<file path="config.mk">
export PLATFORM = ihp-sg13g2
export DESIGN_NAME = mpu_arbiter
export DESIGN_NICKNAME = d
export VERILOG_FILES = /design/src/rtl/mpu_pkg.sv /design/src/rtl/mpu_arbiter_rr.sv /design/src/rtl/mpu_arbiter.sv
export SDC_FILE = /design/constraint.sdc
export NUM_CORES = 1
export LEC_CHECK = 0
export BUFFER_PORTS_ARGS = -buffer_cell sg13g2_buf_2
export CAP_MARGIN = 20
export CELL_PAD_IN_SITES_DETAIL_PLACEMENT = 1
export CELL_PAD_IN_SITES_GLOBAL_PLACEMENT = 1
export CORE_MARGIN = 25
export CORE_UTILIZATION = 30
export DETAILED_ROUTE_END_ITERATION = 10
export PLACE_DENSITY_LB_ADDON = 0.1
export SYNTH_ARGS = -nofsm -noshare
export SYNTH_HDL_FRONTEND = slang
export SYNTH_SLANG_ARGS = --single-unit
</file>
<file path="constraint.sdc">
create_clock -name clk -period 2.3 [get_ports clk]
set_clock_uncertainty 0.15 [all_clocks]
set_input_delay 0 -clock clk [delete_from_list [all_inputs] [get_ports clk]]
set_output_delay 0 -clock clk [all_outputs]
set_load 0.05 [all_outputs]
</file>
<file path="src/rtl/mpu_pkg.sv">
// mpu_pkg: shared encodings, tag bundle and legality check
// for the multiply-unit arbiter slice.
package mpu_pkg;

  localparam logic [2:0] OP_NONE = 3'b000;
  localparam logic [2:0] OP_MUL  = 3'b001;
  localparam logic [2:0] OP_DOT  = 3'b010;
  localparam logic [2:0] OP_CPX  = 3'b100;

  localparam logic [1:0] CTRL_CPX_A = 2'b01;
  localparam logic [1:0] CTRL_CPX_B = 2'b10;

  typedef struct packed {
    logic valid;
    logic id;
    logic err;
  } tag_t;

  function automatic logic op_legal(
    input logic [2:0] op,
    input logic [1:0] ctrl
  );
    logic cpx_ok;
    cpx_ok = (ctrl == CTRL_CPX_A) ||
             (ctrl == CTRL_CPX_B);
    return (op == OP_MUL) ||
           (op == OP_DOT) ||
           ((op == OP_CPX) && cpx_ok);
  endfunction

endpackage

</file>
<file path="src/rtl/mpu_arbiter_rr.sv">
// mpu_rr_arb: two-way round-robin grant.
// rr_last remembers the most recent winner.
module mpu_rr_arb (
  input  logic       clk,
  input  logic       n_rst,
  input  logic [1:0] valid,
  output logic [1:0] grant
);

  logic rr_last;

  always_comb begin
    grant = 2'b00;
    unique case (1'b1)
      (valid == 2'b11):
        grant = rr_last ? 2'b01 : 2'b10;
      (valid == 2'b01):
        grant = 2'b01;
      (valid == 2'b10):
        grant = 2'b10;
      default:
        grant = 2'b00;
    endcase
  end

  always_ff @(posedge clk or negedge n_rst) begin
    if (!n_rst) begin
      rr_last <= 1'b1;
    end else if (|grant) begin
      rr_last <= grant[1];
    end
  end

endmodule

</file>
<file path="src/rtl/mpu_arbiter.sv">
// mpu_arbiter: two-port front end for the multi-function
// multiply unit; in-order tagged result return.
module mpu_arbiter
  import mpu_pkg::*;
#(
  parameter int LAT = 2
) (
  input  logic        clk,
  input  logic        n_rst,
  input  logic        req0_valid,
  output logic        req0_ready,
  input  logic [2:0]  req0_op,
  input  logic [1:0]  req0_ctrl,
  input  logic [31:0] req0_a,
  input  logic [31:0] req0_b,
  input  logic        req1_valid,
  output logic        req1_ready,
  input  logic [2:0]  req1_op,
  input  logic [1:0]  req1_ctrl,
  input  logic [31:0] req1_a,
  input  logic [31:0] req1_b,
  output logic        rsp0_valid,
  output logic [63:0] rsp0_data,
  output logic        rsp0_err,
  output logic        rsp1_valid,
  output logic [63:0] rsp1_data,
  output logic        rsp1_err,
  output logic [2:0]  mu_op,
  output logic [1:0]  mu_ctrl,
  output logic [1:0]  mu_ww,
  output logic [31:0] mu_a,
  output logic [31:0] mu_b,
  input  logic [63:0] mu_mout,
  output logic        busy
);

  logic [1:0]  grant;
  logic        accept;
  logic        gid;
  logic        legal;
  logic [2:0]  sel_op;
  logic [1:0]  sel_ctrl;
  logic [31:0] sel_a;
  logic [31:0] sel_b;
  tag_t        tag_q [LAT+1];
  tag_t        tag_last;
  logic [63:0] rsp_word;

  mpu_rr_arb u_arb (
    .clk   (clk),
    .n_rst (n_rst),
    .valid ({req1_valid, req0_valid}),
    .grant (grant)
  );

  assign req0_ready = grant[0];
  assign req1_ready = grant[1];
  assign accept     = |grant;
  assign gid        = grant[1];

  always_comb begin
    sel_op   = req0_op;
    sel_ctrl = req0_ctrl;
    sel_a    = req0_a;
    sel_b    = req0_b;
    if (gid) begin
      sel_op   = req1_op;
      sel_ctrl = req1_ctrl;
      sel_a    = req1_a;
      sel_b    = req1_b;
    end
  end

  assign legal = op_legal(sel_op, sel_ctrl);
  assign mu_ww = 2'b00;

  // Illegal or idle cycles feed the unit a harmless no-op.
  always_ff @(posedge clk or negedge n_rst) begin
    if (!n_rst) begin
      mu_op   <= OP_NONE;
      mu_ctrl <= 2'b00;
      mu_a    <= '0;
      mu_b    <= '0;
    end else if (accept && legal) begin
      mu_op   <= sel_op;
      mu_ctrl <= sel_ctrl;
      mu_a    <= sel_a;
      mu_b    <= sel_b;
    end else begin
      mu_op   <= OP_NONE;
      mu_ctrl <= 2'b00;
      mu_a    <= '0;
      mu_b    <= '0;
    end
  end

  always_ff @(posedge clk or negedge n_rst) begin
    if (!n_rst) begin
      for (int i = 0; i <= LAT; i++) begin
        tag_q[i] <= '0;
      end
    end else begin
      tag_q[0] <= '{
        valid: accept,
        id:    gid,
        err:   accept && !legal
      };
      for (int i = 1; i <= LAT; i++) begin
        tag_q[i] <= tag_q[i-1];
      end
    end
  end

  assign tag_last = tag_q[LAT];
  assign rsp_word = tag_last.err ? '0 : mu_mout;

  always_comb begin
    busy = 1'b0;
    for (int i = 0; i <= LAT; i++) begin
      busy = busy | tag_q[i].valid;
    end
  end

  always_ff @(posedge clk or negedge n_rst) begin
    if (!n_rst) begin
      rsp0_valid <= 1'b0;
      rsp0_data  <= '0;
      rsp0_err   <= 1'b0;
      rsp1_valid <= 1'b0;
      rsp1_data  <= '0;
      rsp1_err   <= 1'b0;
    end else begin
      rsp0_valid <= 1'b0;
      rsp1_valid <= 1'b0;
      if (tag_last.valid && !tag_last.id) begin
        rsp0_valid <= 1'b1;
        rsp0_data  <= rsp_word;
        rsp0_err   <= tag_last.err;
      end
      if (tag_last.valid && tag_last.id) begin
        rsp1_valid <= 1'b1;
        rsp1_data  <= rsp_word;
        rsp1_err   <= tag_last.err;
      end
    end
  end

endmodule

</file>
==> reports/qor.yml, run 1 <==
power_and_ir_drop:
  pwr-share-clk: 0.278
  power.density_nw_per_um2: 419.3
  power.total_mw: 11.05
  p_comb_frac: 0.205
  p_seq_frac: 0.517
  peakVddDrop_mv: 5.200
  p_switching_mw: 2.695
  power_leakage_nw: 2105
  switching_share: 0.2438
  intPower_mw: 8.358
synthesis:
  synth_common_cells: "dfrbpq_1, nand2_1, o21ai_1"
  netlist_top_cells_area: "dfrbpq_1, o21ai_1, nand2_1"
  synth_most_common_cell: "dfrbpq_1"
  synthCells: 930
  netlist_area_um2: 17800
  yosysWarnings: 1
  yosysTopAreaCell: "dfrbpq_1"
  ys_seq_area_frac: 0.5806
  yosys.area.top_type_share: 0.5806
  ys_seq_elements: 211
  yosysUniqueCellTypes: 28
  synth_flop_cell: "dfrbpq_1"
  syn_area_per_cell_um2: 19.14
global_route:
  grt_pass1_wl_um: 82030
  grt_pass1_vias: 10538
  grt_start_max_net_pins: 9
  gr-total-overflow: 0
  grt.total_usage: 0.08456
  antenna_found_initial: 0
clock_network:
  clock_path_buffers: 3
  cts.sinks: 211
  postCtsSetupBuffers: 0
  cts_buffers: 32
  cts_hold_buf: 219
  cts_resized: 0
  clock_latency_ns: 0.30
  clock-root-buffer: "buf_8"
  cts.clk_slew.worst_paths_ns: 0.03
  cts_htree_levels: 2
  cts_tree: "built"
final_layout:
  area_delta_synth_final_pct: 48.09
  drive_gt1_frac: 0.2838
  antenna_cells: 0
  finalNetCount: 1876
  fin_cells: 1670
routing:
  route.metal4.wl_um: 303
  drtIter0Drc: 428
  dr_wl_metal3_um: 27930
  routed_wirelength_um: 57290
  vias: 9236
  drtPass1Iterations: 4
  drc_errors: 0
  postRouteAntennaNets: 0
  metal2_length_um: 29050
  viasPerCell: 5.531
  wl_per_cell_um: 34.30
place:
  place_hpwl_um: 45140
  pre_cts_ws_ns: 0.7676
  port_buffers: 409
  gp_congestion: 0.6109
  placedCellCount: 1417
run_status:
  outcome: "finished, final reports clean"
timing:
  tns_ns: 0
  fin_crit_ns: 2.065
  setup_viol: 0
  worst_slew_pin_slew_ns: 0.4096
  relSlewSlack: 0.8367
  max_freq_mhz: 484.3
  hold_violations: 0
  drv_fanout: 0
  grt_setup_unrepaired: "false"
  period_share: 0.8977
  layout_setup_ws_ns: 0.2353
  drv_slew: 0
die:
  pin_count: 412
  initial_core_util: 0.3030
  dieArea_um2: 86210
  num_tap_cells: 0
  die_w_um: 293.6
  core_um2: 58760
  dieHeight_um: 293.6
  rows: 64
worst_setup_path:
  rr_endpoint: "mu_b[16]"
  crit_family: "buffers and inverters"
  cp_num_buf_inv: 4
  worstPathCellList: "nand2b_1, buf_1, buf_1, nand3_1, dlygate4sd3_1, a21oi_1, dlygate4sd3_1, a21o_1"
  critical_path_required_ns: 2.34
  cp_slowest_cell: "dlygate4sd3_1"
  reg2reg_depth: 8
  worstSetupPathType: "register to register"
  cp-start-kind: "register"
  reg2reg_slack_ns: 0.24
  path_max_fanout: 8
  arrival_ns: 2.10
  rr_startpoint: "u_arb.rr_last"
  endpoint_kind: "register"
  crit_path_max_incr_delay_ns: 0.40
worst_hold_path:
  whs_path_depth: 0
  hp-start: "tag_q[3]"
  min_path_type: "register to register"
  whs_endpoint: "tag_last[0]"
run:
  cap_violations: 0
metrics by stage:
step / cell area (um^2) / hold slack, ns / util
CTS: 26370 / 0.03777 / 0.4487
global route: 26370 / 0.04874 / 0.4487
global placement: 21360 / 0.03543 / 0.3635
floorplan: 17810 / -0.05299 / -
detailed placement: 21360 / 0.03477 / 0.3635
finish: 26370 / 0.03948 / 0.4487
metal layers:
metal | vias to the layer above | GRT usage | part of all wire
Metal1 | 4820 | - | -
Metal2 | 4367 | 0.1932 | 0.51
Metal3 | 49 | 0.1489 | 0.49
Metal4 | 0 | 0 | 0.0053
Metal5 | - | 0 | 0
layout make-up:
type                            count  area (um^2)
Fill cell                        3954        32390
Sequential cell                   211        10340
Timing Repair Buffer              799         8548
Multi-Input combinational cell    617         5991
Clock buffer                       34         1433
Inverter                            7        43.55
Tie cell                            2        14.52
worst max-delay path by stage:
| stage | from | endpoint | slack (ns) | cells after the start |
|---|---|---|---|---|
| floorplan | u_arb.rr_last | mu_op[0] | 1.17 | 7 |
| global placement | u_arb.rr_last | mu_a[9] | 0.81 | 6 |
| detailed placement | u_arb.rr_last | mu_a[10] | 0.77 | 6 |
| CTS | u_arb.rr_last | mu_op[1] | 0.27 | 8 |
| global route | u_arb.rr_last | mu_b[14] | 0.09 | 8 |
| finish | u_arb.rr_last | mu_b[16] | 0.24 | 8 |
power by group through the flow:
stage               Sequential, mW  Clock [mW]  Combinational [mW]
detailed placement            5.75           0                2.03
floorplan                     6.45           0               0.595
global placement              5.75           0                2.03
finish                        5.71        3.07                2.27
CTS                           5.72        3.13                2.28
global route                  5.75        3.26                2.43
sequential cells by signal, indices dropped and copies added, names as in the netlist:
name	count
mu_op	3
mu_ctrl	2
u_arb.rr_last	1
mu_a	32
rsp1_err	1
rsp1_valid	1
tag_last	3
tag_q	6
rsp0_valid	1
mu_b	32
rsp0_data	64
rsp1_data	64
rsp0_err	1
cell usage in the layout (no fill, tap or decap), drive strengths merged:
master,count
nand2,132
xor2,1
or4,1
nand3,71
tielo,2
nor2,5
dfrbpq,211
mux2,3
xnor2,1
a22oi,1
o21ai,130
and3,66
dlygate4sd3,219
a21o,66
nor2b,2
buf,614
inv,7
or3,1
a21oi,68
nand2b,69
logic make-up after synthesis:
kind of cell / after synthesis / synth area share
DFF: 211 / 0.5806
xor gates and xnor gates: 2 / 0.001630
muxes: 3 / 0.003057
AOI/OAI and AO/OA: 265 / 0.1544
buffers and inverters: 101 / 0.08254
other: 1 / 0.0004076
and+or+nand+nor: 347 / 0.1774
No activity file was read; power rests on OpenSTA's default activity.
==> inputs of run 2 (changes only) <==
Settings changed: CORE_ASPECT_RATIO set to 0.7.
==> reports/qor.yml, run 2 (synthesis results as in run 1) <==
clock_network:
  cts.sinks: 211  # unchanged
  cts.clk_slew.worst_paths_ns: 0.02  # was 0.03 ns
  cts_htree_levels: 2  # unchanged
  cts_resized: 0  # unchanged
  clock_path_buffers: 3  # unchanged
  cts_tree: "built"  # unchanged
  clock-root-buffer: "buf_16"  # was buf_8
  clock_latency_ns: 0.25  # was 0.30 ns
  cts_buffers: 32  # unchanged
final_layout:
  fillers: 3908  # was 3954
  regArea_um2: 10340  # unchanged
  area_delta_synth_final_pct: 47.86  # was 48.09%
  finalNetCount: 1866  # was 1876
  drive_gt1_frac: 0.2867  # was 0.2838
  multiInputGateArea_um2: 5991  # unchanged
  top_regs: "rsp0_data x64, rsp1_data x64"  # unchanged
  utilization: 0.4525  # was 0.4487
  layout_commonest_cell: "buf_2"  # unchanged
  fin_cells: 1660  # was 1670
  antenna_cells: 0  # unchanged
  layout_common_cells: "buf_2, dfrbpq_1, dlygate4sd3_1"  # was buf_2, dlygate4sd3_1, dfrbpq_1
worst_setup_path:
  crit_top_cell: "buf_1"
  worstSetupPathType: "input port to register"  # was register to register
  cp_slowest_cell: "dlygate4sd3_1"  # unchanged
  cp_num_buf_inv: 7  # was 4
  rr_endpoint: "mu_op[1]"  # was mu_b[16]
  cp-start-kind: "input port"  # was register
  path_max_fanout: 8  # unchanged
  crit_path_max_incr_delay_ns: 0.36  # was 0.40 ns
  arrival_ns: 1.94  # was 2.10 ns
  endpoint_kind: "register"  # unchanged
  critical_path_required_ns: 2.28  # was 2.34 ns
  crit_family: "buffers and inverters"  # unchanged
  reg2reg_depth: 8  # unchanged
  rr_startpoint: "u_arb.rr_last"  # unchanged
  reg2reg_slack_ns: 0.37  # was 0.24 ns
  worstPathCellList: "dlygate4sd3_1, buf_2, buf_1, buf_1, buf_1, buf_1, nand3_1, a21oi_2, a21o_1, dlygate4sd3_1"  # was nand2b_1, buf_1, buf_1, nand3_1, dlygate4sd3_1, a21oi_1, dlygate4sd3_1, a21o_1
place:
  placedCellCount: 1417  # unchanged
  gp_congestion: 0.5836  # was 0.6109
  port_buffers: 409  # unchanged
  pre_cts_ws_ns: 0.8015  # was 0.7676 ns
  place_hpwl_um: 44990  # was 45140 um
power_and_ir_drop:
  power.density_nw_per_um2: 426.7  # was 419.3 nW/um^2
  intPower_mw: 8.524  # was 8.358 mW
  p_switching_mw: 2.709  # was 2.695 mW
  power_leakage_nw: 2074  # was 2105 nW
  p_seq_frac: 0.508  # was 0.517
  power.total_mw: 11.23  # was 11.05 mW
  peakVddDrop_mv: 6.425  # was 5.200 mV
  pwr-share-clk: 0.291  # was 0.278
  switching_share: 0.2411  # was 0.2438
  p_comb_frac: 0.201  # was 0.205
die:
  dieArea_um2: 86600  # was 86210 um^2
  rows: 53  # was 64
  initial_core_util: 0.3060  # was 0.3030
  pin_count: 412  # unchanged
  core_um2: 58180  # was 58760 um^2
  dieHeight_um: 253.8  # was 293.6 um
  num_tap_cells: 0  # unchanged
  die_w_um: 341.2  # was 293.6 um
timing:
  max_freq_mhz: 510.5  # was 484.3 MHz
  hold_violations: 0  # unchanged
  grt_setup_unrepaired: "false"  # unchanged
  fin_crit_ns: 1.959  # was 2.065 ns
  drv_slew: 0  # unchanged
  tns_ns: 0  # unchanged
  setup_viol: 0  # unchanged
  drv_fanout: 0  # unchanged
  worst_slew_pin_slew_ns: 0.3435  # was 0.4096 ns
  relSlewSlack: 0.8630  # was 0.8367
  layout_setup_ws_ns: 0.3410  # was 0.2353 ns
  period_share: 0.8517  # was 0.8977
routing:
  maxUsedRoutingLayer: "Metal4"  # unchanged
  drc_errors: 0  # unchanged
  vias: 9240  # was 9236
  routed_wirelength_um: 57060  # was 57290 um
  drtPass1Iterations: 4  # unchanged
  postRouteAntennaNets: 0  # unchanged
  viasPerCell: 5.566  # was 5.531
  metal2_length_um: 31880  # was 29050 um
  dr_wl_metal3_um: 24820  # was 27930 um
  wl_per_cell_um: 34.37  # was 34.30 um
  drtIter0Drc: 492  # was 428
  route.metal4.wl_um: 356  # was 303 um
global_route:
  antenna_found_initial: 0  # unchanged
  grt_pass1_wl_um: 81810  # was 82030 um
  grt_start_max_net_pins: 9  # unchanged
  grt_pass1_vias: 10334  # was 10538
  grt.total_usage: 0.08324  # was 0.08456
  gr-total-overflow: 0  # unchanged
worst_hold_path:
  hp-start: "tag_q[6]"  # was tag_q[3]
  whs_path_depth: 0  # unchanged
  min_path_type: "register to register"  # unchanged
  whs_endpoint: "tag_q[3]"  # was tag_last[0]
run_status:
  outcome: "finished, final reports clean"  # unchanged
run:
  cap_violations: 0  # unchanged
==> run 2: metrics by stage <==
| step | hold WS (ns) | cell area [um^2] |
|---|---|---|
| 2_1_floorplan | -0.05299 | 17810 |
| 3_3_place_gp | 0.03492 | 21370 |
| 3_5_place_dp | 0.03771 | 21370 |
| 4_1_cts | 0.04223 | 26330 |
| 5_1_grt | 0.04670 | 26330 |
| 6_report | 0.04349 | 26330 |
==> run 2: routing by layer <==
metal / global-route usage / vias up
Metal5: 0 / -
Metal4: 0 / 0
Metal3: 0.1322 / 71
Metal2: 0.2083 / 4375
Metal1: - / 4794
==> run 2: layout make-up <==
type / instances / share of cell area
Sequential cell: 211 / 0.3926
Inverter: 7 / 0.001654
Multi-Input combinational cell: 617 / 0.2276
Tie cell: 2 / 0.0005513
Clock buffer: 34 / 0.05858
Timing Repair Buffer: 789 / 0.3190
==> run 2: power groups by stage <==
stage	Clock (mW)	Combinational (mW)	Sequential [mW]
2_1_floorplan	0	0.595	6.45
3_3_place_gp	0	2.03	5.75
3_5_place_dp	0	2.04	5.75
4_1_cts	3.32	2.28	5.72
5_1_grt	3.46	2.42	5.75
6_report	3.26	2.26	5.71
==> run 2: worst max-delay path by stage <==
stage,startpoint,endpoint,cells past startpoint
finish,req1_valid,mu_a[15],10
floorplan,u_arb.rr_last,mu_op[0],7
global route,u_arb.rr_last,mu_op[1],8
detailed placement,tag_last[2],rsp1_data[54],5
global placement,tag_last[2],rsp1_data[54],5
CTS,u_arb.rr_last,mu_op[1],8
==> run 2: repair_timing <==
item / in CTS / in global routing
setup buffers: 0 / 0
endpoints found under the setup margin: 0 / 0
endpoints found under the hold margin: 204 / 0
hold buffers: 209 / 0
==> inputs of run 3 (changes only) <==
Settings changed: SYNTH_HIERARCHICAL set to 1.
Clock period 2.3 ns to 1.6 ns, I/O delays scaled along.
==> reports/qor.yml, run 3 <==
synthesis:
  syn_area_per_cell_um2: 18.97  # was 19.14 um^2
  synthCells: 832  # was 930
  synth_xor_area_frac: 0.003679  # was 0.001630
  synth_comb_area_leader: "simple AND/OR/NAND/NOR gates"  # unchanged
  synth_compound_area_frac: 0.1232  # was 0.1544
  yosysTopAreaCell: "dfrbpq_1"  # unchanged
  netlist_top_cells_area: "dfrbpq_1, o21ai_1, nand2_1"  # unchanged
  synth-simple-area-share: 0.1452  # was 0.1774
  synth_common_cells: "dfrbpq_1, o21ai_1, nand2_1"  # was dfrbpq_1, nand2_1, o21ai_1
  netlist_area_um2: 15780  # was 17800 um^2
  yosysUniqueCellTypes: 23  # was 28
  muxShareOfSynthArea: 0.003449  # was 0.003057
  ys_seq_area_frac: 0.6550  # was 0.5806
  yosys.area.top_type_share: 0.6550  # was 0.5806
  ys_seq_elements: 211  # unchanged
  synth_most_common_cell: "dfrbpq_1"  # unchanged
  synth_flop_cell: "dfrbpq_1"  # unchanged
  yosysWarnings: 4  # was 1
worst_hold_path:
  whs_path_depth: 6  # was 0
  whs_endpoint: "mu_b[15]"  # was tag_q[3]
  min_path_type: "input port to register"  # was register to register
  hp-start: "req0_op[2]"  # was tag_q[6]
global_route:
  antenna_found_initial: 0  # unchanged
  grt.total_usage: 0.08798  # was 0.08324
  gr-total-overflow: 0  # unchanged
  grt_pass1_wl_um: 77720  # was 81810 um
  grt_start_max_net_pins: 9  # unchanged
  grt_pass1_vias: 9588  # was 10334
final_layout:
  layout_common_cells: "buf_2, dfrbpq_1, dlygate4sd3_1"  # unchanged
  finalNetCount: 1771  # was 1866
  top_regs: "rsp0_data x64, rsp1_data x64"  # unchanged
  antenna_cells: 0  # unchanged
  utilization: 0.4829  # was 0.4525
  layout_commonest_cell: "buf_2"  # unchanged
  drive_gt1_frac: 0.3118  # was 0.2867
  area_delta_synth_final_pct: 58.21  # was 47.86%
  fillers: 3393  # was 3908
clock_network:
  cts.sinks: 211  # unchanged
  cts.clk_slew.worst_paths_ns: 0.03  # was 0.02 ns
  cts_htree_levels: 2  # unchanged
  clock_path_buffers: 3  # unchanged
  cts_buffers: 32  # unchanged
  postCtsSetupBuffers: 0  # unchanged
  clock_latency_ns: 0.31  # was 0.25 ns
  cts_tree: "built"  # unchanged
  clock-root-buffer: "buf_8"  # was buf_16
timing:
  fin_crit_ns: 1.477
  relSlewSlack: 0.8716  # was 0.8630
  setup_viol: 0  # unchanged
  tns_ns: 0  # unchanged
  hold_violations: 0  # unchanged
  fin_hold_ws_ns: 0.03325  # was 0.04349 ns
  layout_setup_ws_ns: 0.1229  # was 0.3410 ns
  grt_setup_unrepaired: "false"  # unchanged
  drv_fanout: 0  # unchanged
  drv_slew: 0  # unchanged
  max_freq_mhz: 677.0
  worst_slew_pin_slew_ns: 0.3219  # was 0.3435 ns
  period_share: 0.9232
routing:
  wl_per_cell_um: 34.50  # was 34.37 um
  viasPerCell: 5.501  # was 5.566
  routed_wirelength_um: 54000  # was 57060 um
  vias: 8609  # was 9240
  postRouteAntennaNets: 0  # unchanged
  drc_errors: 0  # unchanged
  drtIter0Drc: 515  # was 492
  drtPass1Iterations: 5  # was 4
place:
  gp_congestion: 0.5797  # was 0.5836
  pre_cts_ws_ns: 0.04124  # was 0.8015 ns
  port_buffers: 409  # unchanged
  place_hpwl_um: 41420  # was 44990 um
die:
  dieHeight_um: 241.9  # was 253.8 um
  core_um2: 51710  # was 58180 um^2
  num_tap_cells: 0  # unchanged
  rows: 50  # was 53
  pin_count: 412  # unchanged
  dieArea_um2: 78410  # was 86600 um^2
  initial_core_util: 0.3052  # was 0.3060
  die_w_um: 324.2  # was 341.2 um
worst_setup_path:
  path_max_fanout: 8  # unchanged
  cp-start-kind: "register"  # was input port
  rr_startpoint: "u_arb/rr_last"  # was u_arb.rr_last
  arrival_ns: 1.52  # was 1.94 ns
  worstSetupPathType: "register to register"  # was input port to register
  reg2reg_depth: 9  # was 8
  critical_path_required_ns: 1.64  # was 2.28 ns
  rr_endpoint: "mu_a[4]"  # was mu_op[1]
  reg2reg_slack_ns: 0.12  # was 0.37 ns
  endpoint_kind: "register"  # unchanged
power_and_ir_drop:
  p_seq_frac: 0.510  # was 0.508
  p_switching_mw: 4.276  # was 2.709 mW
  switching_share: 0.2568  # was 0.2411
  pwr-share-clk: 0.265  # was 0.291
  intPower_mw: 12.38  # was 8.524 mW
  power.density_nw_per_um2: 667.0  # was 426.7 nW/um^2
  power_leakage_nw: 1761  # was 2074 nW
  power.total_mw: 16.66  # was 11.23 mW
  peakVddDrop_mv: 17.97  # was 6.425 mV
  p_comb_frac: 0.225  # was 0.201
run:
  cap_violations: 0  # unchanged
run_status:
  outcome: "finished, final reports clean"  # unchanged
==> run 3: cell types whose count changed after synthesis, moves of 48 or more <==
| cell | change |
|---|---|
| inv_1 | +66 |
| nand3_1 | -71 |
| a21o_1 | -66 |
| and2_1 | +66 |
| and3_1 | -66 |
| a22oi_1 | +67 |
| a21oi_1 | -48 |
==> run 3: how the worst max path moves through the flow <==
stage,startpoint,endpoint
floorplan,u_arb/rr_last,mu_a[0]
global placement,u_arb/rr_last,mu_b[12]
detailed placement,u_arb/rr_last,mu_b[29]
CTS,u_arb/rr_last,mu_b[29]
global route,u_arb/rr_last,mu_a[4]
finish,u_arb/rr_last,mu_a[4]
==> run 3: cell type report <==
type,count,area (um^2),share of cell area
clock buffers,34,1433,0.05740
flip-flops and latches,211,10340,0.4139
multi-input cells,486,4356,0.1745
inverters,72,391.9,0.01569
repair buffers,760,8439,0.3379
tie cells,2,14.52,0.0005813
==> run 3: worst max-delay path, stage by stage, from the launching register on <==
cell and delay (ns):
dfrbpq_1 0.20, nand2b_1 0.09, and2_2 0.15, nor2b_2 0.12, a22oi_1 0.09, o21ai_1 0.16
buf_8 0.13, buf_8 0.09, buf_8 0.08, and2_1 0.09
==> run 3: routing by layer <==
metal	global-route usage	routed length, um	part of all wire
Metal4	0.002830	1266	0.023
Metal5	0	0	0
Metal2	0.2261	30460	0.56
Metal3	0.1336	22280	0.41
==> run 3: per-stage QoR <==
| stage | area [um^2] | std cells |
|---|---|---|
| finish | 24970 | 1565 |
| global route | 24970 | 1565 |
| CTS | 24960 | 1565 |
| detailed placement | 20080 | 1320 |
| global placement | 20080 | 1320 |
| floorplan | 15790 | 833 |
==> run 3: logic make-up after synthesis <==
group | Yosys count
AND/OR/NAND/NOR | 278
flip-flops | 211
AO/OA/AOI/OAI | 201
buffers and inverters | 134
XOR/XNOR | 4
multiplexers | 3
other | 1
==> run 3: power by group through the flow <==
stage	logic (mW)	clock network [mW]	registers, mW
finish	3.75	4.41	8.49
CTS	3.77	4.49	8.50
detailed placement	3.45	0	8.55
global route	4.01	4.68	8.56
global placement	3.43	0	8.55
floorplan	0.825	0	9.79
==> run 3: what timing repair did <==
action | CTS | global route
hold endpoints to repair | 206 | 0
endpoints found under the setup margin | 0 | 56
gates resized for setup | 0 | 8
hold buffers | 211 | 0
